The PDK used here is IHP SG13G2 with a modified .lib file: the timing, capacitance and power values were changed, while the .lef, .gds and wire RC files are unchanged. All results below are for the modified .lib, and differ from what the original PDK gives.

--- src/rtl/psg_pkg.sv ---
// Shared definitions for the PSG write arbiter slice.
//   - register codes as they appear in the PSG latch byte (bits 6:4)
//   - field widths for tone period, attenuation and noise control
//   - arbiter FSM state encoding
//   - is_two_byte(): tone registers need a latch byte plus a data byte
package psg_pkg;

  localparam int FREQ_BITS  = 10;
  localparam int ATTN_BITS  = 4;
  localparam int NOISE_BITS = 3;

  localparam logic [2:0] REG_TONE0 = 3'b000;
  localparam logic [2:0] REG_ATTN0 = 3'b001;
  localparam logic [2:0] REG_TONE1 = 3'b010;
  localparam logic [2:0] REG_ATTN1 = 3'b011;
  localparam logic [2:0] REG_TONE2 = 3'b100;
  localparam logic [2:0] REG_ATTN2 = 3'b101;
  localparam logic [2:0] REG_NOISE = 3'b110;
  localparam logic [2:0] REG_ATTN3 = 3'b111;

  typedef enum logic [2:0] {
    ST_IDLE  = 3'd0,
    ST_LATCH = 3'd1,
    ST_GAP_A = 3'd2,
    ST_DATA  = 3'd3,
    ST_GAP_B = 3'd4
  } psg_state_e;

  // Tone registers are the even codes except noise; only they carry
  // more than four value bits and therefore a second (data) byte.
  function automatic logic is_two_byte(input logic [2:0] reg_code);
    return (reg_code[0] == 1'b0) && (reg_code != REG_NOISE);
  endfunction

endpackage

--- src/rtl/psg_write_arbiter_if.sv ---
// One requester's command channel into the PSG write arbiter.
//   valid    : requester has a command (master -> slave)
//   ready    : arbiter accepts the command this cycle (slave -> master)
//   reg_code : 3-bit PSG register code
//   value    : 10-bit register value (only the bits the register uses matter)
// Handshake: a command transfers in a cycle where valid & ready are both 1.
// The master holds valid, reg_code and value stable until that cycle; ready
// is combinational and may be 0 while valid is 1 for any number of cycles.
interface psg_write_arbiter_if;
  import psg_pkg::*;

  logic                 valid;
  logic                 ready;
  logic [2:0]           reg_code;
  logic [FREQ_BITS-1:0] value;

  modport master (output valid, output reg_code, output value, input ready);
  modport slave  (input valid, input reg_code, input value, output ready);

endinterface

--- src/rtl/psg_byte_encoder.sv ---
// Turns a whole-register command into the PSG bus bytes.
//   reg_code   : register code
//   value      : register value
//   latch_byte : {1, reg_code, low nibble}; noise keeps only 3 value bits
//   data_byte  : {00, value[9:4]} (meaningful for tone registers only)
//   two_byte   : 1 when the data byte must follow the latch byte
module psg_byte_encoder
  import psg_pkg::*;
(
  input  logic [2:0]           reg_code,
  input  logic [FREQ_BITS-1:0] value,
  output logic [7:0]           latch_byte,
  output logic [7:0]           data_byte,
  output logic                 two_byte
);

  logic [3:0] low_nibble;

  always_comb begin
    // Unused value bits are masked so they never reach the PSG.
    if (reg_code == REG_NOISE) begin
      low_nibble = {1'b0, value[NOISE_BITS-1:0]};
    end else begin
      low_nibble = value[ATTN_BITS-1:0];
    end
    latch_byte = {1'b1, reg_code, low_nibble};
    data_byte  = {2'b00, value[FREQ_BITS-1:ATTN_BITS]};
    two_byte   = is_two_byte(reg_code);
  end

endmodule

--- src/rtl/psg_write_arbiter.sv ---
// Round-robin arbiter sharing the PSG write port between two requesters.
//   clk, reset : clock, synchronous active-high reset
//   req0, req1 : command channels (slave side)
//   psg_data   : registered byte to the PSG
//   psg_we_n   : registered active-low write strobe, one cycle per byte
//   busy       : 1 whenever the FSM is not IDLE
//   state_dbg  : current FSM state
// Commands are accepted only in IDLE, so the latch and data bytes of a tone
// write always reach the PSG back to back with nothing in between.
module psg_write_arbiter
  import psg_pkg::*;
#(
  parameter int GAP_CYCLES = 1
) (
  input  logic                      clk,
  input  logic                      reset,
  psg_write_arbiter_if.slave        req0,
  psg_write_arbiter_if.slave        req1,
  output logic [7:0]                psg_data,
  output logic                      psg_we_n,
  output logic                      busy,
  output psg_state_e                state_dbg
);

  localparam logic [3:0] GAP_N    = GAP_CYCLES[3:0];
  localparam logic [3:0] GAP_LAST = (GAP_CYCLES == 0) ? 4'd0 : GAP_N - 4'd1;

  psg_state_e           state;
  psg_state_e           state_next;
  logic                 prefer1;     // 1: req1 wins a tie
  logic                 grant0;
  logic                 grant1;
  logic                 handshake;
  logic [2:0]           cap_reg;
  logic [FREQ_BITS-1:0] cap_value;
  logic [3:0]           gap_cnt;
  logic                 gap_done;

  logic [2:0]           enc_reg;
  logic [FREQ_BITS-1:0] enc_value;
  logic [7:0]           latch_byte;
  logic [7:0]           data_byte;
  logic                 two_byte;

  // Arbitration: only in IDLE and never while reset is asserted.
  always_comb begin
    grant0 = 1'b0;
    grant1 = 1'b0;
    if (!reset && state == ST_IDLE) begin
      if (req0.valid && (!req1.valid || !prefer1)) begin
        grant0 = 1'b1;
      end else if (req1.valid) begin
        grant1 = 1'b1;
      end
    end
  end

  assign req0.ready = grant0;
  assign req1.ready = grant1;
  assign handshake  = grant0 | grant1;

  // The latch byte is registered in the handshake cycle, before the command
  // is captured, so the encoder looks at the winner directly then.
  always_comb begin
    enc_reg   = cap_reg;
    enc_value = cap_value;
    if (grant0) begin
      enc_reg   = req0.reg_code;
      enc_value = req0.value;
    end else if (grant1) begin
      enc_reg   = req1.reg_code;
      enc_value = req1.value;
    end
  end

  psg_byte_encoder u_encoder (
    .reg_code   (enc_reg),
    .value      (enc_value),
    .latch_byte (latch_byte),
    .data_byte  (data_byte),
    .two_byte   (two_byte)
  );

  assign gap_done = (gap_cnt == GAP_LAST);

  // Next-state logic. With no gap configured the GAP states are bypassed.
  always_comb begin
    state_next = state;
    case (state)
      ST_IDLE: begin
        if (handshake) state_next = ST_LATCH;
      end
      ST_LATCH: begin
        if (GAP_N != 4'd0) state_next = ST_GAP_A;
        else if (two_byte) state_next = ST_DATA;
        else               state_next = ST_IDLE;
      end
      ST_GAP_A: begin
        if (gap_done) state_next = two_byte ? ST_DATA : ST_IDLE;
      end
      ST_DATA: begin
        state_next = (GAP_N != 4'd0) ? ST_GAP_B : ST_IDLE;
      end
      ST_GAP_B: begin
        if (gap_done) state_next = ST_IDLE;
      end
      default: state_next = ST_IDLE;
    endcase
  end

  always_ff @(posedge clk) begin
    if (reset) begin
      state     <= ST_IDLE;
      prefer1   <= 1'b0;
      cap_reg   <= 3'd0;
      cap_value <= '0;
      gap_cnt   <= 4'd0;
      psg_data  <= 8'h00;
      psg_we_n  <= 1'b1;
    end else begin
      state <= state_next;
      if (handshake) begin
        cap_reg   <= enc_reg;
        cap_value <= enc_value;
        prefer1   <= grant0;
      end
      // Counts cycles spent in the current gap state; restarts on entry.
      if ((state == ST_GAP_A || state == ST_GAP_B) && state_next == state) begin
        gap_cnt <= gap_cnt + 4'd1;
      end else begin
        gap_cnt <= 4'd0;
      end
      // Outputs are driven from the state being entered so they line up
      // with LATCH/DATA being the current state.
      psg_we_n <= !(state_next == ST_LATCH || state_next == ST_DATA);
      if (state_next == ST_LATCH) begin
        psg_data <= latch_byte;
      end else if (state_next == ST_DATA) begin
        psg_data <= data_byte;
      end
    end
  end

  assign busy      = (state != ST_IDLE);
  assign state_dbg = state;

endmodule

--- src/flat_wrapper.sv ---
// flat-port wrapper written by rule: the top's interface ports become plain ports
module psg_write_arbiter_flat import psg_pkg::*;
#(
  parameter int GAP_CYCLES = 1
)
  (clk, reset, psg_data, psg_we_n, busy, state_dbg, req0_valid, req0_reg_code, req0_value, req0_ready, req1_valid, req1_reg_code, req1_value, req1_ready);
  psg_write_arbiter_if req0_i ();
  psg_write_arbiter_if req1_i ();
  input  logic clk;
  input  logic reset;
  output logic [7:0] psg_data;
  output logic psg_we_n;
  output logic busy;
  output psg_state_e state_dbg;
  input wire logic [$bits(req0_i.valid)-1:0] req0_valid;
  input wire logic [$bits(req0_i.reg_code)-1:0] req0_reg_code;
  input wire logic [$bits(req0_i.value)-1:0] req0_value;
  output wire logic [$bits(req0_i.ready)-1:0] req0_ready;
  input wire logic [$bits(req1_i.valid)-1:0] req1_valid;
  input wire logic [$bits(req1_i.reg_code)-1:0] req1_reg_code;
  input wire logic [$bits(req1_i.value)-1:0] req1_value;
  output wire logic [$bits(req1_i.ready)-1:0] req1_ready;
  assign req0_i.valid = req0_valid;
  assign req0_i.reg_code = req0_reg_code;
  assign req0_i.value = req0_value;
  assign req0_ready = req0_i.ready;
  assign req1_i.valid = req1_valid;
  assign req1_i.reg_code = req1_reg_code;
  assign req1_i.value = req1_value;
  assign req1_ready = req1_i.ready;
  psg_write_arbiter #(.GAP_CYCLES(GAP_CYCLES)) u_core (.clk(clk), .reset(reset), .req0(req0_i), .req1(req1_i), .psg_data(psg_data), .psg_we_n(psg_we_n), .busy(busy), .state_dbg(state_dbg));
endmodule
--- config.mk ---
export PLATFORM = ihp-sg13g2
export DESIGN_NAME = psg_write_arbiter_flat
export DESIGN_NICKNAME = d
export VERILOG_FILES = /design/src/rtl/psg_pkg.sv /design/src/rtl/psg_write_arbiter_if.sv /design/src/rtl/psg_byte_encoder.sv /design/src/rtl/psg_write_arbiter.sv /design/src/flat_wrapper.sv
export SDC_FILE = /design/constraint.sdc
export NUM_CORES = 1
export LEC_CHECK = 0
export BUFFER_PORTS_ARGS = -buffer_cell sg13g2_buf_2
export CAP_MARGIN = 25
export CORE_ASPECT_RATIO = 1.5
export CORE_MARGIN = 20
export CORE_UTILIZATION = 40
export DETAILED_ROUTE_END_ITERATION = 12
export GPL_ROUTABILITY_DRIVEN = 0
export LIB_FILES = /design/modified/sg13g2_stdcell_typ_1p20V_25C.lib
export PLACE_DENSITY_LB_ADDON = 0.05
export SYNTH_ARGS = -nofsm -noshare
export SYNTH_HDL_FRONTEND = slang
export SYNTH_SLANG_ARGS = --single-unit
--- constraint.sdc ---
create_clock -name clk -period 5.4 [get_ports clk]
set_input_delay 1.08 -clock clk [delete_from_list [all_inputs] [get_ports clk]]
set_output_delay 1.08 -clock clk [all_outputs]
set_load 0.02 [all_outputs]
--- ihp-sg13g2_excerpts/config.mk ---
# Some lines of ihp-sg13g2/config.mk
# The design's config.mk overrides what is set with ?=.
export DONT_USE_CELLS += \
sg13g2_lgcp_1 \
sg13g2_sighold \
sg13g2_slgcp_1 \
sg13g2_dfrbp_2
export IO_PLACER_V ?= Metal2
export IO_PLACER_H ?= Metal3
export MIN_ROUTING_LAYER    ?= Metal2
export MAX_ROUTING_LAYER    ?= Metal5
--- ihp-sg13g2_excerpts/tech.lef ---
# Some lines of ihp-sg13g2/lef/sg13g2_tech.lef
LAYER Metal1
  TYPE ROUTING ;
  DIRECTION HORIZONTAL ;
  PITCH 0.42 ;
  WIDTH 0.16 ;
END Metal1
LAYER Metal2
  TYPE ROUTING ;
  DIRECTION VERTICAL ;
  PITCH 0.48 ;
  WIDTH 0.20 ;
END Metal2
LAYER Metal3
  TYPE ROUTING ;
  DIRECTION HORIZONTAL ;
  PITCH 0.42 ;
  WIDTH 0.20 ;
END Metal3
LAYER Metal4
  TYPE ROUTING ;
  DIRECTION VERTICAL ;
  PITCH 0.48 ;
  WIDTH 0.20 ;
END Metal4
LAYER Metal5
  TYPE ROUTING ;
  DIRECTION HORIZONTAL ;
  PITCH 0.42 ;
  WIDTH 0.20 ;
END Metal5
# Some lines of ihp-sg13g2/lef/sg13g2_stdcell.lef
SITE CoreSite
  CLASS CORE ;
  SIZE 0.48 BY 3.78 ;
END CoreSite
--- ihp-sg13g2_excerpts/setRC.tcl ---
# Some lines of ihp-sg13g2/setRC.tcl
# kohm/um and pF/um, for estimates until the routed wires are extracted.
set_layer_rc -layer Metal2 -resistance 2.53519E-03 -capacitance 1.69121E-04
set_layer_rc -layer Metal3 -resistance 1.54329E-03 -capacitance 1.82832E-04
set_layer_rc -layer Metal4 -resistance 6.31424E-04 -capacitance 1.66454E-04
set_layer_rc -layer Metal5 -resistance 6.84051E-04 -capacitance 8.57431E-05
set_wire_rc -signal -resistance 2.07259E-03 -capacitance 1.73072E-04
set_wire_rc -clock -resistance 2.48603E-03 -capacitance 1.44812E-04
--- ihp-sg13g2_excerpts/modified/cells.lib ---
/* Modified .lib (not the original IHP SG13G2 values) */
/* Excerpt of the modified library that the flow read. Cells: for some kinds of gate, the type with
   the most instances after synthesis of the first run. Some cells of the worst setup path after
   synthesis of the first run are included. Delay tables are given for some arcs of that path, cut
   to the rows and columns near its slews and loads. Further tables are examples, with their first
   few index points only. Other cells, attributes and tables are omitted. */
/* /design/modified/sg13g2_stdcell_typ_1p20V_25C.lib (modified) */
library (sg13g2_stdcell_typ_1p20V_25C) {
  delay_model : table_lookup;
  capacitive_load_unit (1,pf);
  leakage_power_unit : "1pW";
  time_unit : "1ns";
  voltage_unit : "1V";
  nom_voltage : 1.2;
  power_lut_template (POWER_7x7ds1) {
    variable_1 : input_transition_time;
    variable_2 : total_output_net_capacitance;
  }
  lu_table_template (TIMING_DELAY_7x7ds1) {
    variable_1 : input_net_transition;
    variable_2 : total_output_net_capacitance;
  }
  power_lut_template (passive_POWER_7x1ds1) {
    variable_1 : input_transition_time;
  }
  cell (sg13g2_a21oi_1) {
    area : 9.072;
    cell_leakage_power : 104.174;
    pin (Y) {
      direction : "output";
      function : "!((A1*A2)+B1)";
      max_capacitance : 0.3;
      timing () {
        related_pin : "A1";
        timing_sense : negative_unate;
        timing_type : combinational;
        cell_rise (TIMING_DELAY_7x7ds1) {
          index_1 ("0.0186, 0.0966");
          index_2 ("0.001, 0.0234");
          values ( \
            "0.0558231, 0.212657", \
            "0.0864509, 0.251283" \
          );
        }
      }
    }
    pin (A1) {
      direction : "input";
      capacitance : 0.002381;
      rise_capacitance : 0.00235888;
      fall_capacitance : 0.00240312;
    }
    pin (A2) {
      direction : "input";
      capacitance : 0.0024091;
      rise_capacitance : 0.0024457;
      fall_capacitance : 0.0023725;
    }
    pin (B1) {
      direction : "input";
      capacitance : 0.00227385;
      rise_capacitance : 0.00232955;
      fall_capacitance : 0.00221815;
    }
  }
  cell (sg13g2_and3_1) {
    area : 12.7008;
    cell_leakage_power : 127.596;
    pin (X) {
      direction : "output";
      function : "(A*B*C)";
      max_capacitance : 0.3;
      timing () {
        related_pin : "B";
        timing_sense : positive_unate;
        timing_type : combinational;
        cell_rise (TIMING_DELAY_7x7ds1) {
          index_1 ("0.174, 0.3294, 0.6408");
          index_2 ("0.001, 0.0234");
          values ( \
            "0.236462, 0.357134", \
            "0.289117, 0.414613", \
            "0.364044, 0.500478" \
          );
        }
      }
    }
    pin (A) {
      direction : "input";
      capacitance : 0.00251036;
      rise_capacitance : 0.00250331;
      fall_capacitance : 0.0025174;
    }
    pin (B) {
      direction : "input";
      capacitance : 0.00248927;
      rise_capacitance : 0.00253096;
      fall_capacitance : 0.00244757;
    }
    pin (C) {
      direction : "input";
      capacitance : 0.00249726;
      rise_capacitance : 0.00255084;
      fall_capacitance : 0.00244367;
    }
  }
  cell (sg13g2_buf_1) {
    area : 7.2576;
    cell_leakage_power : 131.277;
    pin (X) {
      direction : "output";
      function : "A";
      max_capacitance : 0.3;
    }
    pin (A) {
      direction : "input";
      capacitance : 0.00244446;
      rise_capacitance : 0.00247615;
      fall_capacitance : 0.00241277;
    }
  }
  cell (sg13g2_buf_8) {
    area : 23.5872;
    pin (X) {
      direction : "output";
      function : "A";
      max_capacitance : 2.4;
      timing () {
        related_pin : "A";
        timing_sense : positive_unate;
        timing_type : combinational;
        cell_rise (TIMING_DELAY_7x7ds1) {
          index_1 ("0.0966, 0.174");
          index_2 ("0.001, 0.1872");
          values ( \
            "0.10492, 0.187818", \
            "0.132469, 0.217567" \
          );
        }
        cell_fall (TIMING_DELAY_7x7ds1) {
          index_1 ("0.0186, 0.0966");
          index_2 ("0.001, 0.1872");
          values ( \
            "0.0706057, 0.144014", \
            "0.112222, 0.186985" \
          );
        }
      }
    }
    pin (A) {
      direction : "input";
      capacitance : 0.00925104;
      rise_capacitance : 0.00940556;
      fall_capacitance : 0.00909654;
    }
  }
  cell (sg13g2_dfrbpq_1) {
    area : 48.9888;
    cell_leakage_power : 469.675;
    pin (Q) {
      direction : "output";
      function : "IQ";
      max_capacitance : 0.3;
      timing () {
        related_pin : "CLK";
        timing_sense : non_unate;
        timing_type : rising_edge;
        cell_rise (TIMING_DELAY_7x7ds1) {
          index_1 ("0.0186, 0.0966");
          index_2 ("0.001, 0.0234, 0.039");
          values ( \
            "0.262604, 0.372214, 0.444985", \
            "0.325723, 0.436299, 0.509265" \
          );
        }
      }
    }
    pin (CLK) {
      direction : "input";
      capacitance : 0.00207726;
      rise_capacitance : 0.00222701;
      fall_capacitance : 0.00190255;
      internal_power () {
        rise_power (passive_POWER_7x1ds1) {
          index_1 ("0.0186, 0.0966");
          values ( \
            "0.0181168, 0.0174832" \
          );
        }
      }
    }
    pin (D) {
      direction : "input";
      capacitance : 0.00106471;
      rise_capacitance : 0.00105715;
      fall_capacitance : 0.00107229;
    }
    pin (RESET_B) {
      direction : "input";
      capacitance : 0.00381499;
      rise_capacitance : 0.00382244;
      fall_capacitance : 0.00380879;
    }
    ff (IQ,IQN) {
      clear : "RESET_B'";
      clocked_on : "CLK";
      next_state : "D";
    }
  }
  cell (sg13g2_inv_1) {
    area : 5.4432;
    cell_leakage_power : 74.3438;
    pin (Y) {
      direction : "output";
      function : "!(A)";
      max_capacitance : 0.3;
      timing () {
        related_pin : "A";
        timing_sense : negative_unate;
        timing_type : combinational;
        cell_rise (TIMING_DELAY_7x7ds1) {
          index_1 ("0.0186, 0.0966");
          index_2 ("0.001, 0.0234");
          values ( \
            "0.041335, 0.170643", \
            "0.0800651, 0.256032" \
          );
        }
      }
    }
    pin (A) {
      direction : "input";
      capacitance : 0.00209324;
      rise_capacitance : 0.00213102;
      fall_capacitance : 0.00205547;
    }
  }
  cell (sg13g2_nand2_1) {
    area : 7.2576;
    cell_leakage_power : 56.0595;
    pin (Y) {
      direction : "output";
      function : "!(A*B)";
      max_capacitance : 0.3;
      timing () {
        related_pin : "A";
        timing_sense : negative_unate;
        timing_type : combinational;
        cell_rise (TIMING_DELAY_7x7ds1) {
          index_1 ("0.0186, 0.0966, 0.174");
          index_2 ("0.001, 0.0234");
          values ( \
            "0.0395293, 0.151137", \
            "0.0760477, 0.225353", \
            "0.094272, 0.284156" \
          );
        }
      }
      internal_power () {
        related_pin : "B";
        rise_power (POWER_7x7ds1) {
          index_1 ("0.0186, 0.0966");
          index_2 ("0.001, 0.0234, 0.039");
          values ( \
            "0.00293477, 0.00315674, 0.00311961", \
            "0.00270525, 0.00295194, 0.00295975" \
          );
        }
      }
    }
    pin (A) {
      direction : "input";
      capacitance : 0.00294365;
      rise_capacitance : 0.00298619;
      fall_capacitance : 0.0029011;
    }
    pin (B) {
      direction : "input";
      capacitance : 0.00303768;
      rise_capacitance : 0.00315795;
      fall_capacitance : 0.0029174;
    }
  }
  cell (sg13g2_nor2_1) {
    area : 7.2576;
    cell_leakage_power : 102.825;
    pin (Y) {
      direction : "output";
      function : "!(A+B)";
      max_capacitance : 0.3;
    }
    pin (A) {
      direction : "input";
      capacitance : 0.00270621;
      rise_capacitance : 0.00268084;
      fall_capacitance : 0.00273157;
    }
    pin (B) {
      direction : "input";
      capacitance : 0.00259796;
      rise_capacitance : 0.00266357;
      fall_capacitance : 0.00253235;
    }
  }
  cell (sg13g2_nor4_2) {
    area : 21.7728;
    pin (Y) {
      direction : "output";
      function : "!(A+B+C+D)";
      max_capacitance : 0.6;
      timing () {
        related_pin : "B";
        timing_sense : negative_unate;
        timing_type : combinational;
        cell_rise (TIMING_DELAY_7x7ds1) {
          index_1 ("0.0186, 0.0966");
          index_2 ("0.001, 0.0468");
          values ( \
            "0.148963, 0.533693", \
            "0.184481, 0.571071" \
          );
        }
      }
    }
    pin (A) {
      direction : "input";
      capacitance : 0.0051254;
      rise_capacitance : 0.00506619;
      fall_capacitance : 0.00518461;
    }
    pin (B) {
      direction : "input";
      capacitance : 0.00508827;
      rise_capacitance : 0.00507283;
      fall_capacitance : 0.00510371;
    }
    pin (C) {
      direction : "input";
      capacitance : 0.00504813;
      rise_capacitance : 0.00507313;
      fall_capacitance : 0.00502313;
    }
    pin (D) {
      direction : "input";
      capacitance : 0.00492523;
      rise_capacitance : 0.00508963;
      fall_capacitance : 0.00476084;
    }
  }
  cell (sg13g2_o21ai_1) {
    area : 9.072;
    cell_leakage_power : 82.316;
    pin (Y) {
      direction : "output";
      function : "!((A1+A2)*B1)";
      max_capacitance : 0.3;
      timing () {
        related_pin : "A1";
        timing_sense : negative_unate;
        timing_type : combinational;
        cell_rise (TIMING_DELAY_7x7ds1) {
          index_1 ("0.0186, 0.0966, 0.174");
          index_2 ("0.001, 0.0234, 0.039");
          values ( \
            "0.120315, 0.402529, 0.595771", \
            "0.171627, 0.460858, 0.65461", \
            "0.204991, 0.510777, 0.705238" \
          );
        }
      }
      internal_power () {
        related_pin : "B1";
        rise_power (POWER_7x7ds1) {
          index_1 ("0.0186, 0.0966, 0.174");
          index_2 ("0.001, 0.0234, 0.039");
          values ( \
            "0.00307253, 0.00400427, 0.00399044", \
            "0.00279428, 0.00357606, 0.00364676", \
            "0.00306329, 0.00331361, 0.003561" \
          );
        }
      }
    }
    pin (A1) {
      direction : "input";
      capacitance : 0.00306811;
      rise_capacitance : 0.0031524;
      fall_capacitance : 0.00298382;
    }
    pin (A2) {
      direction : "input";
      capacitance : 0.00303995;
      rise_capacitance : 0.00321006;
      fall_capacitance : 0.00286983;
    }
    pin (B1) {
      direction : "input";
      capacitance : 0.00292076;
      rise_capacitance : 0.00300265;
      fall_capacitance : 0.00283887;
    }
  }
  cell (sg13g2_or4_1) {
    area : 14.5152;
    cell_leakage_power : 100.528;
    pin (X) {
      direction : "output";
      function : "(A+B+C+D)";
      max_capacitance : 0.3;
      timing () {
        related_pin : "A";
        timing_sense : positive_unate;
        timing_type : combinational;
        cell_rise (TIMING_DELAY_7x7ds1) {
          index_1 ("0.0186, 0.0966, 0.174");
          index_2 ("0.001, 0.0234");
          values ( \
            "0.108756, 0.220878", \
            "0.178114, 0.28999", \
            "0.226042, 0.339906" \
          );
        }
      }
    }
    pin (A) {
      direction : "input";
      capacitance : 0.00261373;
      rise_capacitance : 0.00262703;
      fall_capacitance : 0.00260043;
    }
    pin (B) {
      direction : "input";
      capacitance : 0.00252212;
      rise_capacitance : 0.00255757;
      fall_capacitance : 0.00248668;
    }
    pin (C) {
      direction : "input";
      capacitance : 0.00248903;
      rise_capacitance : 0.00254052;
      fall_capacitance : 0.00243755;
    }
    pin (D) {
      direction : "input";
      capacitance : 0.00240611;
      rise_capacitance : 0.00251144;
      fall_capacitance : 0.00230079;
    }
  }
  cell (sg13g2_tiehi) {
    area : 7.2576;
    cell_leakage_power : 72.002;
    pin (L_HI) {
      direction : "output";
      function : "1";
    }
  }
  cell (sg13g2_xnor2_1) {
    area : 14.5152;
    cell_leakage_power : 161.657;
    pin (Y) {
      direction : "output";
      function : "!(A^B)";
      max_capacitance : 0.3;
      timing () {
        related_pin : "A";
        timing_sense : non_unate;
        timing_type : combinational;
        cell_rise (TIMING_DELAY_7x7ds1) {
          index_1 ("0.0186, 0.0966, 0.174");
          index_2 ("0.001, 0.0234");
          values ( \
            "0.0669072, 0.22929", \
            "0.100783, 0.268857", \
            "0.121828, 0.303031" \
          );
        }
      }
    }
    pin (A) {
      direction : "input";
      capacitance : 0.00573423;
      rise_capacitance : 0.00576808;
      fall_capacitance : 0.00570037;
    }
    pin (B) {
      direction : "input";
      capacitance : 0.00519008;
      rise_capacitance : 0.0052118;
      fall_capacitance : 0.00516835;
    }
  }
}
Results with the modified .lib:
After elaboration in Yosys (flattened, before gate mapping)
Cells that the tools add are included.
{ "word_totals": {"ff_bits": 30, "out_inout_bits": 15, "elab_cells": 53} }
{ "classes": {"muxes": 17, "n_reduce_logical": 16, "addsub": 1, "eq_ne": 9, "bitwise": 3} }
{ "op_table": {"columns": ["cell", "n"], "rows": [
  ["2-to-1 mux 10 bit", 2],
  ["2-to-1 mux 8 bit", 2],
  ["2-to-1 mux 3 bit", 5],
  ["case mux 3 bit (5 select lines)", 1],
  ["== test 3 x 2 -> 1 bit, second input constant", 3],
  ["== test 3 x 1 -> 1 bit, second input constant", 2],
  ["== test 3 bit, second input constant", 2],
  ["2-to-1 mux 1 bit", 5],
  ["adder 4 x 1 -> 4 bit, second input constant", 1],
  ["logical AND 1 bit", 4],
  ["zero test 1 bit", 4],
  ["zero test 4 bit", 1],
  ["2-to-1 mux 4 bit", 1],
  ["== test 3 bit", 1],
  ["zero test 3 bit", 1],
  ["logical OR 1 bit", 3],
  ["!= test 3 bit, second input constant", 1],
  ["nonzero test 3 bit", 1],
  ["2-to-1 mux 2 bit", 1],
  ["NOT 1 bit", 2],
  ["nonzero test 2 bit", 1],
  ["OR reduction 2 bit", 1],
  ["OR 1 bit", 1]
]} }

Longest topological paths before layout
Gate-level depths: netlist of the first run.
{ "depth": {"depth_word": 16, "depth_mapped": 7, "mapped_depth_nobuf": 5} }

Cells and area by module
Synthesis of the first run repeated with hierarchy kept, for this count alone.
{ "hier_totals": {"cells_unflattened": 194, "hier_area_um2": 3025.9} }
{ "modules_own_cells": {"columns": ["module", "cells_per_inst", "instances", "area_each_um2", "seq_area_each_um2"], "rows": [
  ["psg_write_arbiter", 174, 1, 2871.6, 1469.7],
  ["psg_byte_encoder", 20, 1, 154.2, 0.0]
]} }

Least setup slack after synthesis of the first run
Ideal clock, no wire load.
{ "synth_timing": {"kind": "input-to-output", "start": "input reset", "end": "output req1_ready", "path_buffers": 2, "setup_slack_ps": 2308, "arrival_time_ps": 2012, "t_required_ps": 4320, "cell_stages": 4, "cell_sequence": "buf_8 -> nor4_2 -> and3_1 -> buf_8"} }
{ "synth_via": {"elab_chain_len": 3} }
{ "synth_lines": {"columns": ["element", "line_no", "source"], "rows": [
  ["from (decl)", "flat_wrapper.sv:10", "input logic reset;"],
  ["zero test 1 bit", "psg_write_arbiter.sv:49", "if (!reset && state == ST_IDLE) begin"],
  ["logical AND 1 bit", "psg_write_arbiter.sv:49", null],
  ["2-to-1 mux 1 bit", "psg_write_arbiter.sv:49", null],
  ["to (decl)", "flat_wrapper.sv:22", "output wire logic [$bits(req1_i.ready)-1:0] req1_ready;"]
]} }
Every way passes these cells.

Worst setup path in the final report of the first run
{ "layout_timing": {"start": "input reset", "end": "output req0_ready"} }
{ "layout_via": {"elab_chain_len": 3} }
{ "layout_lines": {"columns": ["element", "line_no", "source"], "rows": [
  ["zero test 1 bit", "psg_write_arbiter.sv:49", null],
  ["logical AND 1 bit", "psg_write_arbiter.sv:49", null],
  ["2-to-1 mux 1 bit", "psg_write_arbiter.sv:49", null],
  ["to (decl)", "flat_wrapper.sv:18", "output wire logic [$bits(req0_i.ready)-1:0] req0_ready;"]
]} }
Every way passes these cells.

Use of the excerpt's cells after synthesis of the first run
{ "synth_cells_by_type": {"columns": ["cell_type", "n", "area_um2"], "rows": [
  ["dfrbpq_1", 26, 1273.7],
  ["nand2_1", 16, 116.1],
  ["inv_1", 14, 76.2],
  ["o21ai_1", 13, 117.9],
  ["nor2_1", 13, 94.3],
  ["a21oi_1", 12, 108.9],
  ["buf_1", 4, 29.0],
  ["buf_8", 2, 47.2],
  ["nor4_2", 2, 43.5],
  ["or4_1", 2, 29.0],
  ["xnor2_1", 2, 29.0],
  ["and3_1", 1, 12.7],
  ["tiehi", 1, 7.3],
  ["types not in the excerpt (13)", 52, 564.0],
  ["all cells", 160, 2548.9]
]} }

Worst setup path after synthesis of the first run, arc by arc
Ideal clock, no wire load.
{ "synth_launch": {"kind": "input-to-output", "input_arrival_ns": 1.0800} }
{ "synth_path_arcs": {"columns": ["cell_type", "arc", "edge_in_out", "input_slew_ns", "load_cap_pF", "cell_delay_ns", "out_arrival_ns"], "rows": [
  ["buf_8", "A -> X", "fall -> fall", 0.0000, 0.0288, 0.0716, 1.1516],
  ["nor4_2", "B -> Y", "fall -> rise", 0.0288, 0.0276, 0.3773, 1.5289],
  ["and3_1", "B -> X", "rise -> rise", 0.4251, 0.0094, 0.3605, 1.8894],
  ["buf_8", "A -> X", "rise -> rise", 0.1006, 0.0377, 0.1227, 2.0121]
]} }
{ "synth_path_end": {"arrival_time_ns": 2.0121, "t_required_ns": 4.3200, "setup_slack_ns": 2.3079} }

Results with the modified .lib:
==> results.md, run 1 <==
- Averaged over all synthesized cells, the footprint is 15.93 um^2.
- The total of buffers placed on input and output ports is 44.
- For this run, the number of Yosys warnings is 1.
- Across the VDD grid, the largest voltage drop is 0.0009853 V.
- For this block, the via count after detailed routing is 1317.
- The number of maximum-capacitance violations is 0.
- Along the worst path, the maximum fanout reaches 8.
- The worst hold path was traced through 2 stages.
- The worst pin sits at a relative slew slack of 0.8463.
- Data on the critical path is required at its endpoint by 4.32 ns.
- The share of the Yosys chip area taken by registers is 0.4997.
- The launch instance of the worst min-delay path is u_core.cap_value[9].
- TritonCTS built the clock tree.
- Power comes to 692.7 uW.
- Clock-pin slew was measured on the worst setup and hold paths at 0.05 ns.
- For this run the aggregate overflow at the end of global routing stands at 0.
- The flow ran to the end, and the final reports show no timing, DRC or antenna violations.
- For the final routed database, the setup TNS stands at 0 ns.
- The total iterations of the first detailed-routing run is 4.
- The flip-flop and latch count after synthesis is 26.
- The final hold violation count was 0.
- The HPWL after detailed placement is 4795 um.
- The setup slack on the worst flop-to-flop path is 3.26 ns.
- The number of tap instances is 0.
- Setup repair after global routing left no endpoint under its margin.
- The worst hold path terminates at u_core.cap_value[9].
- The max-fanout violation count was 0.
- The share of the clock period used by the worst path after layout is 0.6393.
- The number of setup buffers added after CTS is 0.
- Synthesis produced 160 cells.
- The initial antenna violation count is 0.
- The cell at the root of the clock tree is sg13g2_buf_4.
- In this run the remaining antenna-violating nets after routing total 0.
- The cell depth of the worst flop-to-flop path is 5.
- In the final layout, the registers with the most flip-flops are u_core.psg_data x8, u_core.cap_value x6, u_core.gap_cnt x4.
- The ratio of cells with drive above 1 in the final layout is 0.2185.
- The area growth from synthesis to layout is 25.20%.
- The netlist uses 26 different library cells.
- The worst setup path is captured at an output pin.
- Dividing the detail-routed wire length by the instance count gives 24.11 um.
- The kind of start point of the critical path is a primary input.
- The core footprint is 6124 um^2.
- The critical path data arrival time is 2.37 ns.
- At the pin with the least slew margin, the transition time is 0.3854 ns.
- The floorplan step set the die width to 105.2 um.
- Measured on the finished design, the core utilization comes to 0.5212.
- The number of flip-flops in the largest register is 8.
- The pin count of the biggest net entering global routing is 9.
- The startpoint identified for the worst register-to-register timing path is u_core.gap_cnt[0].
- Setup violations remaining at the end of the flow were counted as 0.
- The destination of the worst register-to-register timing path is u_core.psg_data[2].
- CTS saw 26 sinks.
- The initial core utilization is 0.4163.
- Based on the critical path, the design can be clocked at up to 289.7 MHz.
- By startpoint and endpoint, the worst setup path is classified as primary input to output pin.
- The first global-routing pass estimated 8726 um of wire.
- The leakage power is 0.2269 uW.
- The boundary pin count is 45.
- The height of the chip is 137.8 um.
- In this run, CTS created clock tree buffers numbering 5.
- The clock latency on the worst-skew pair is 0.22 ns.
- For the finished layout, the period the worst path requires is 3.452 ns.
- The number of buffers inserted for hold repair after clock tree synthesis is 0.
- The register bank with the most flops is u_core.psg_data.
- The total number of H-tree levels is 2.
- The mapped cell area is 2549 um^2.
- The final net count is 268.
- The total power per unit cell area is 217.1 nW/um^2.
- After detailed routing, the total wire length is 5738 um.
- The clock skew after layout is 0.006822 ns.
- The first routing iteration left 53 violations.
- The count of instances resized after the clock tree is built is 0.
- In the routed design, unresolved DRC markers number 0.
- Final hold analysis gives a worst-case slack of 0.5052 ns.
- The floorplan has 25 rows.
- The number of inserted diodes is 0.
- The path class of the tightest hold or removal check is flip-flop to flip-flop.
- The buffer levels on the longest clock path is 2.
- The detail-routed via count per cell is 5.534.
- The total routing usage reported by global routing is 0.05684.
- The final count of pins violating max slew is 0.
- The die area is 14490 um^2.
- The via count of the first global-routing pass is 1319.
==> Yosys cell counts <==
library cell	count	area, um^2
sg13g2_buf_8	2	47.17
sg13g2_nand2b_1	5	45.36
sg13g2_a21oi_1	12	108.9
sg13g2_and3_1	1	12.70
sg13g2_and2_1	1	9.072
sg13g2_a22oi_1	8	86.79
sg13g2_buf_2	2	18.14
sg13g2_inv_1	14	76.20
sg13g2_a21o_1	3	38.10
sg13g2_nand3_1	13	117.9
sg13g2_nor2_1	13	94.35
sg13g2_xor2_1	2	29.03
sg13g2_nand4_1	2	21.77
sg13g2_o21ai_1	13	117.9
sg13g2_nand2_1	16	116.1
sg13g2_nor4_2	2	43.55
sg13g2_tiehi	1	7.258
sg13g2_a221oi_1	8	116.1
sg13g2_buf_1	4	29.03
sg13g2_nand2b_2	1	14.52
sg13g2_xnor2_1	2	29.03
sg13g2_or4_1	2	29.03
sg13g2_dfrbpq_1	26	1274
sg13g2_nand3b_1	1	12.70
sg13g2_nor3_1	3	27.22
sg13g2_nor2b_1	3	27.22
==> placed cells by master (no fill, tap or decap), types with 3 or more instances in the layout <==
cell type | Yosys | routed
sg13g2_nor2_1 | 13 | 13
sg13g2_buf_4 | 0 | 5
sg13g2_dfrbpq_1 | 26 | 26
sg13g2_nor2b_1 | 3 | 3
sg13g2_a21o_1 | 3 | 3
sg13g2_nand3_1 | 13 | 13
sg13g2_inv_1 | 14 | 16
sg13g2_nor3_1 | 3 | 3
sg13g2_nand2_1 | 16 | 16
sg13g2_a21oi_1 | 12 | 12
sg13g2_a221oi_1 | 8 | 8
sg13g2_o21ai_1 | 13 | 13
sg13g2_nand2b_1 | 5 | 5
sg13g2_tiehi | 1 | 26
sg13g2_buf_2 | 2 | 44
sg13g2_buf_1 | 4 | 10
sg13g2_a22oi_1 | 8 | 8
==> worst max-delay path by stage <==
| stage | startpoint | end | slack (ns) | cells after the start |
|---|---|---|---|---|
| floorplan | reset | req1_ready | 2.31 | 4 |
| global placement | reset | req0_ready | 2.06 | 5 |
| detailed placement | reset | req0_ready | 1.99 | 5 |
| CTS | reset | req0_ready | 1.99 | 5 |
| global route | reset | req0_ready | 1.84 | 5 |
| finish | reset | req0_ready | 1.95 | 5 |
==> metrics by stage <==
step	setup WS [ns]	instances	cell area (um^2)
4_1_cts	1.987	238	3192
5_1_grt	1.843	238	3192
3_5_place_dp	1.987	231	3108
2_1_floorplan	2.308	185	2731
3_3_place_gp	2.055	231	3108
6_report	1.948	238	3192
==> metal layers <==
layer / up-vias / track usage / routed length, um
Metal5: - / 0 / 0
Metal4: 0 / 0.0006629 / 172
Metal3: 30 / 0.07540 / 2105
Metal2: 574 / 0.1618 / 3460
Metal1: 713 / - / -
==> where the power goes <==
group / internal, uW / total (uW) / switching [uW]
clock network: 47.2 / 84.3 / 36.9
logic: 59.2 / 118 / 59.0
registers: 481 / 490 / 9.58
==> worst max-delay path, stage by stage <==
cell	delay [ns]
sg13g2_buf_2	0.08
sg13g2_buf_1	0.14
sg13g2_or4_1	0.46
sg13g2_nor2_1	0.38
sg13g2_buf_2	0.23
==> kinds of logic (layout without fill, tap and decap cells) <==
| family | after synthesis | count (layout) | share of synthesized area |
|---|---|---|---|
| DFF | 26 | 26 | 0.4997 |
| buffers and inverters | 22 | 75 | 0.06691 |
| other | 1 | 26 | 0.002847 |
| and+or+nand+nor | 63 | 63 | 0.2242 |
| AOI/OAI and AO/OA | 44 | 44 | 0.1835 |
| xor gates and xnor gates | 4 | 4 | 0.02278 |
==> final cells by class <==
type,count,area (um^2)
Clock inverter,2,10.89
Fill cell,391,2932
Tie cell,26,188.7
Inverter,14,76.20
Clock buffer,5,72.58
Sequential cell,26,1274
Multi-Input combinational cell,111,1098
Timing Repair Buffer,54,471.7
Note: power is estimated with default switching activity, not from simulation.
==> inputs of run 2 (changes only) <==
clock period = 3.15 ns   (was 5.4 ns; I/O delays follow)
Results with the modified .lib:
==> results.md, run 2 (synthesis gave the netlist of run 1 again) <==
- The core footprint is 6124 um^2.
- Setup repair after global routing left no endpoint under its margin.
- The first global-routing pass estimated 8712 um of wire.
- The cell at the root of the clock tree is sg13g2_buf_4.
- The TritonCTS clock tree is built.
- Across every metal layer, demand over resource in global routing totals 0.05648.
- The global-route Metal2 utilization is 0.1624.
- The library cells used most frequently in the layout, excluding fill and tap cells, are sg13g2_buf_2 (44), sg13g2_dfrbpq_1 (26), sg13g2_tiehi (26).
- The clock net in this run drives a total of 26 sinks.
- The final layout contains routed wiring with a total length of 5581 um.
- The setup slack on the worst flop-to-flop path is 1.04 ns.
- Entering global routing, the biggest net connects 9 pins.
- The cell depth of the worst flop-to-flop path is 6.
- The number of gates resized after CTS was 0.
- The first TritonRoute pass finished after 4 iterations.
- The final count of pins violating max slew came to 0.
- The peak-usage layer in the global routing report is Metal2.
- The largest registers in the layout are u_core.psg_data x8, u_core.cap_value x6, u_core.gap_cnt x4.
- The leakage power is 0.2294 uW.
- The element type at the critical path end is an output pin.
- The number of tap instances is 0.
- Setup violations remaining at the end of the flow were counted as 0.
- After legalization and detailed placement, the total HPWL measured 4629 um.
- The final hold violation count was 0.
- The critical path data arrival time is 1.96 ns.
- The max-fanout violation count is 0.
- The average wire per standard cell is 23.45 um.
- Max-cap violations in this run came to 0.
- The startpoint of the most critical register-to-register path is u_core.gap_cnt[0].
- The routing usage on Metal4 is 0.
- The boundary pin count is 45.
- Derived from the worst setup path, the maximum achievable clock frequency is 385.5 MHz.
- The critical path endpoint is req1_ready.
- The net count of the finished layout is 268.
- After filler insertion, the fill cell instance count of the layout stands at 374.
- Tracing the worst setup path back leads to its startpoint at reset.
- The buffer levels on the longest clock path is 2.
- Clock-pin slew was measured on the worst setup and hold paths at 0.05 ns.
- The startpoint-to-endpoint class of the critical path is primary input to output pin.
- The die covers 14490 um^2.
- Summing internal, switching and leakage power gives 1185 uW.
- The initial core utilization is 0.4163.
- The die outline width is 105.2 um.
- The worst hold path class is flip-flop to flip-flop.
- Of the cells placed in the final design, the portion with a size suffix greater than 1 is 0.2185.
- The time the worst path needs with I/O delays and setup is 2.594 ns.
- The total power per unit cell area is 371.2 nW/um^2.
- The site row count is 25.
- From synthesis to final layout, the design area changed by 25.20%.
- The area of the multi-input gates is 1098 um^2.
- The flow ran to the end, and the final reports show no timing, DRC or antenna violations.
- The initial antenna violation count is 0.
- The register with the most flip-flops in the layout has 8 of them.
- The kind of start point of the critical path is a primary input.
- More flip-flops sit in one register than any other, and that register is u_core.psg_data.
- The overall via count from detail_route is 1321.
- The worst voltage drop across the vdd grid is 0.002655 V.
- Headroom to the max-slew limit came out at 0.8335.
- The sequential standard cell area is 1274 um^2.
- The leading cell type in the layout, fill and taps excluded is sg13g2_buf_2.
- The starting DRC count in detailed routing is 153.
- The detail-routed via count per cell is 5.550.
- Excluding fillers, the count of instances in the completed layout stands at 238.
- The later pin in the worst-skew pair is clocked with a latency of 0.22 ns.
- The largest fanout of any net on the critical path is 8.
- Clock tree synthesis inserted a total of 5 buffers.
- The count of placed standard cells including taps is 231.
- After clock tree synthesis, the flow added hold-fix buffers numbering 0.
- The via count of the first global-routing pass came to 1341.
- The destination of the worst register-to-register timing path is u_core.psg_data[4].
- The critical path data required time is 2.52 ns.
- Hold timing on the final database bottoms out at a slack of 0.5177 ns.
- In this run the remaining antenna-violating nets after routing total 0.
- Of the available clock period, the critical path in the final layout requires 0.8236.
- In the final timing run, aggregate negative setup slack is 0 ns.
- Measured along the y axis, the die boundary spans 137.8 um.
- The number of buffers added for setup after CTS is 0.
- Global routing finished with a remaining overflow of 0.
- The slew at the pin closest to its max-slew limit is 0.4175 ns.
- The clock tree synthesis step divided the H-tree into 2 levels.
- For this run, design rule violations remaining after detail routing come to 0.
- 0 antenna diodes ended up in the layout.
- The total of buffers placed on input and output ports is 44.
- The Metal3 usage in global routing is 0.07413.
- For the final database, setup skew stands at 0.001753 ns.
==> run 2: cell counts in the layout (fill, tap and decap cells not counted) <==
No cell type changed its count.
==> run 2: worst min-delay path by stage <==
stage                          endpoint                start  slack, ns  cells past startpoint
floorplan           u_core.cap_value[8]  u_core.cap_value[8]       0.45                      2
global placement    u_core.cap_value[6]  u_core.cap_value[6]       0.48                      2
detailed placement  u_core.cap_value[7]  u_core.cap_value[7]       0.50                      2
CTS                 u_core.cap_value[7]  u_core.cap_value[7]       0.52                      2
global route         u_core.psg_data[1]   u_core.psg_data[1]       0.54                      2
finish              u_core.cap_value[7]  u_core.cap_value[7]       0.52                      2
==> run 2: metal layers <==
layer   part of all wire  wire (um)
Metal3              0.36       1991
Metal2              0.60       3337
Metal4             0.045        252
Metal5                 0          0
==> run 2: per-stage QoR <==
stage | util | setup WS [ns] | instance area [um^2]
after floorplan | - | 0.9579 | 2731
after global placement | 0.5076 | 0.6029 | 3108
after detailed placement | 0.5076 | 0.5867 | 3108
after CTS | 0.5212 | 0.5859 | 3192
after global routing | 0.5212 | 0.4766 | 3192
final | 0.5212 | 0.5557 | 3192
==> run 2: worst max-delay path: stages <==
cell	delay, ns
sg13g2_buf_2	0.10
sg13g2_buf_1	0.16
sg13g2_nor4_2	0.42
sg13g2_and3_1	0.47
sg13g2_buf_2	0.18
==> run 2: area by class of cell <==
type | count | area share
Clock buffer | 5 | 0.02274
Clock inverter | 2 | 0.003411
Inverter | 14 | 0.02388
Multi-Input combinational cell | 111 | 0.3439
Sequential cell | 26 | 0.3991
Tie cell | 26 | 0.05912
Timing Repair Buffer | 54 | 0.1478
==> run 2: report_power, final <==
group          switching (uW)  internal (uW)
clock network            62.3           80.9
logic                    99.4            102
registers                16.5            824
total                     178           1010
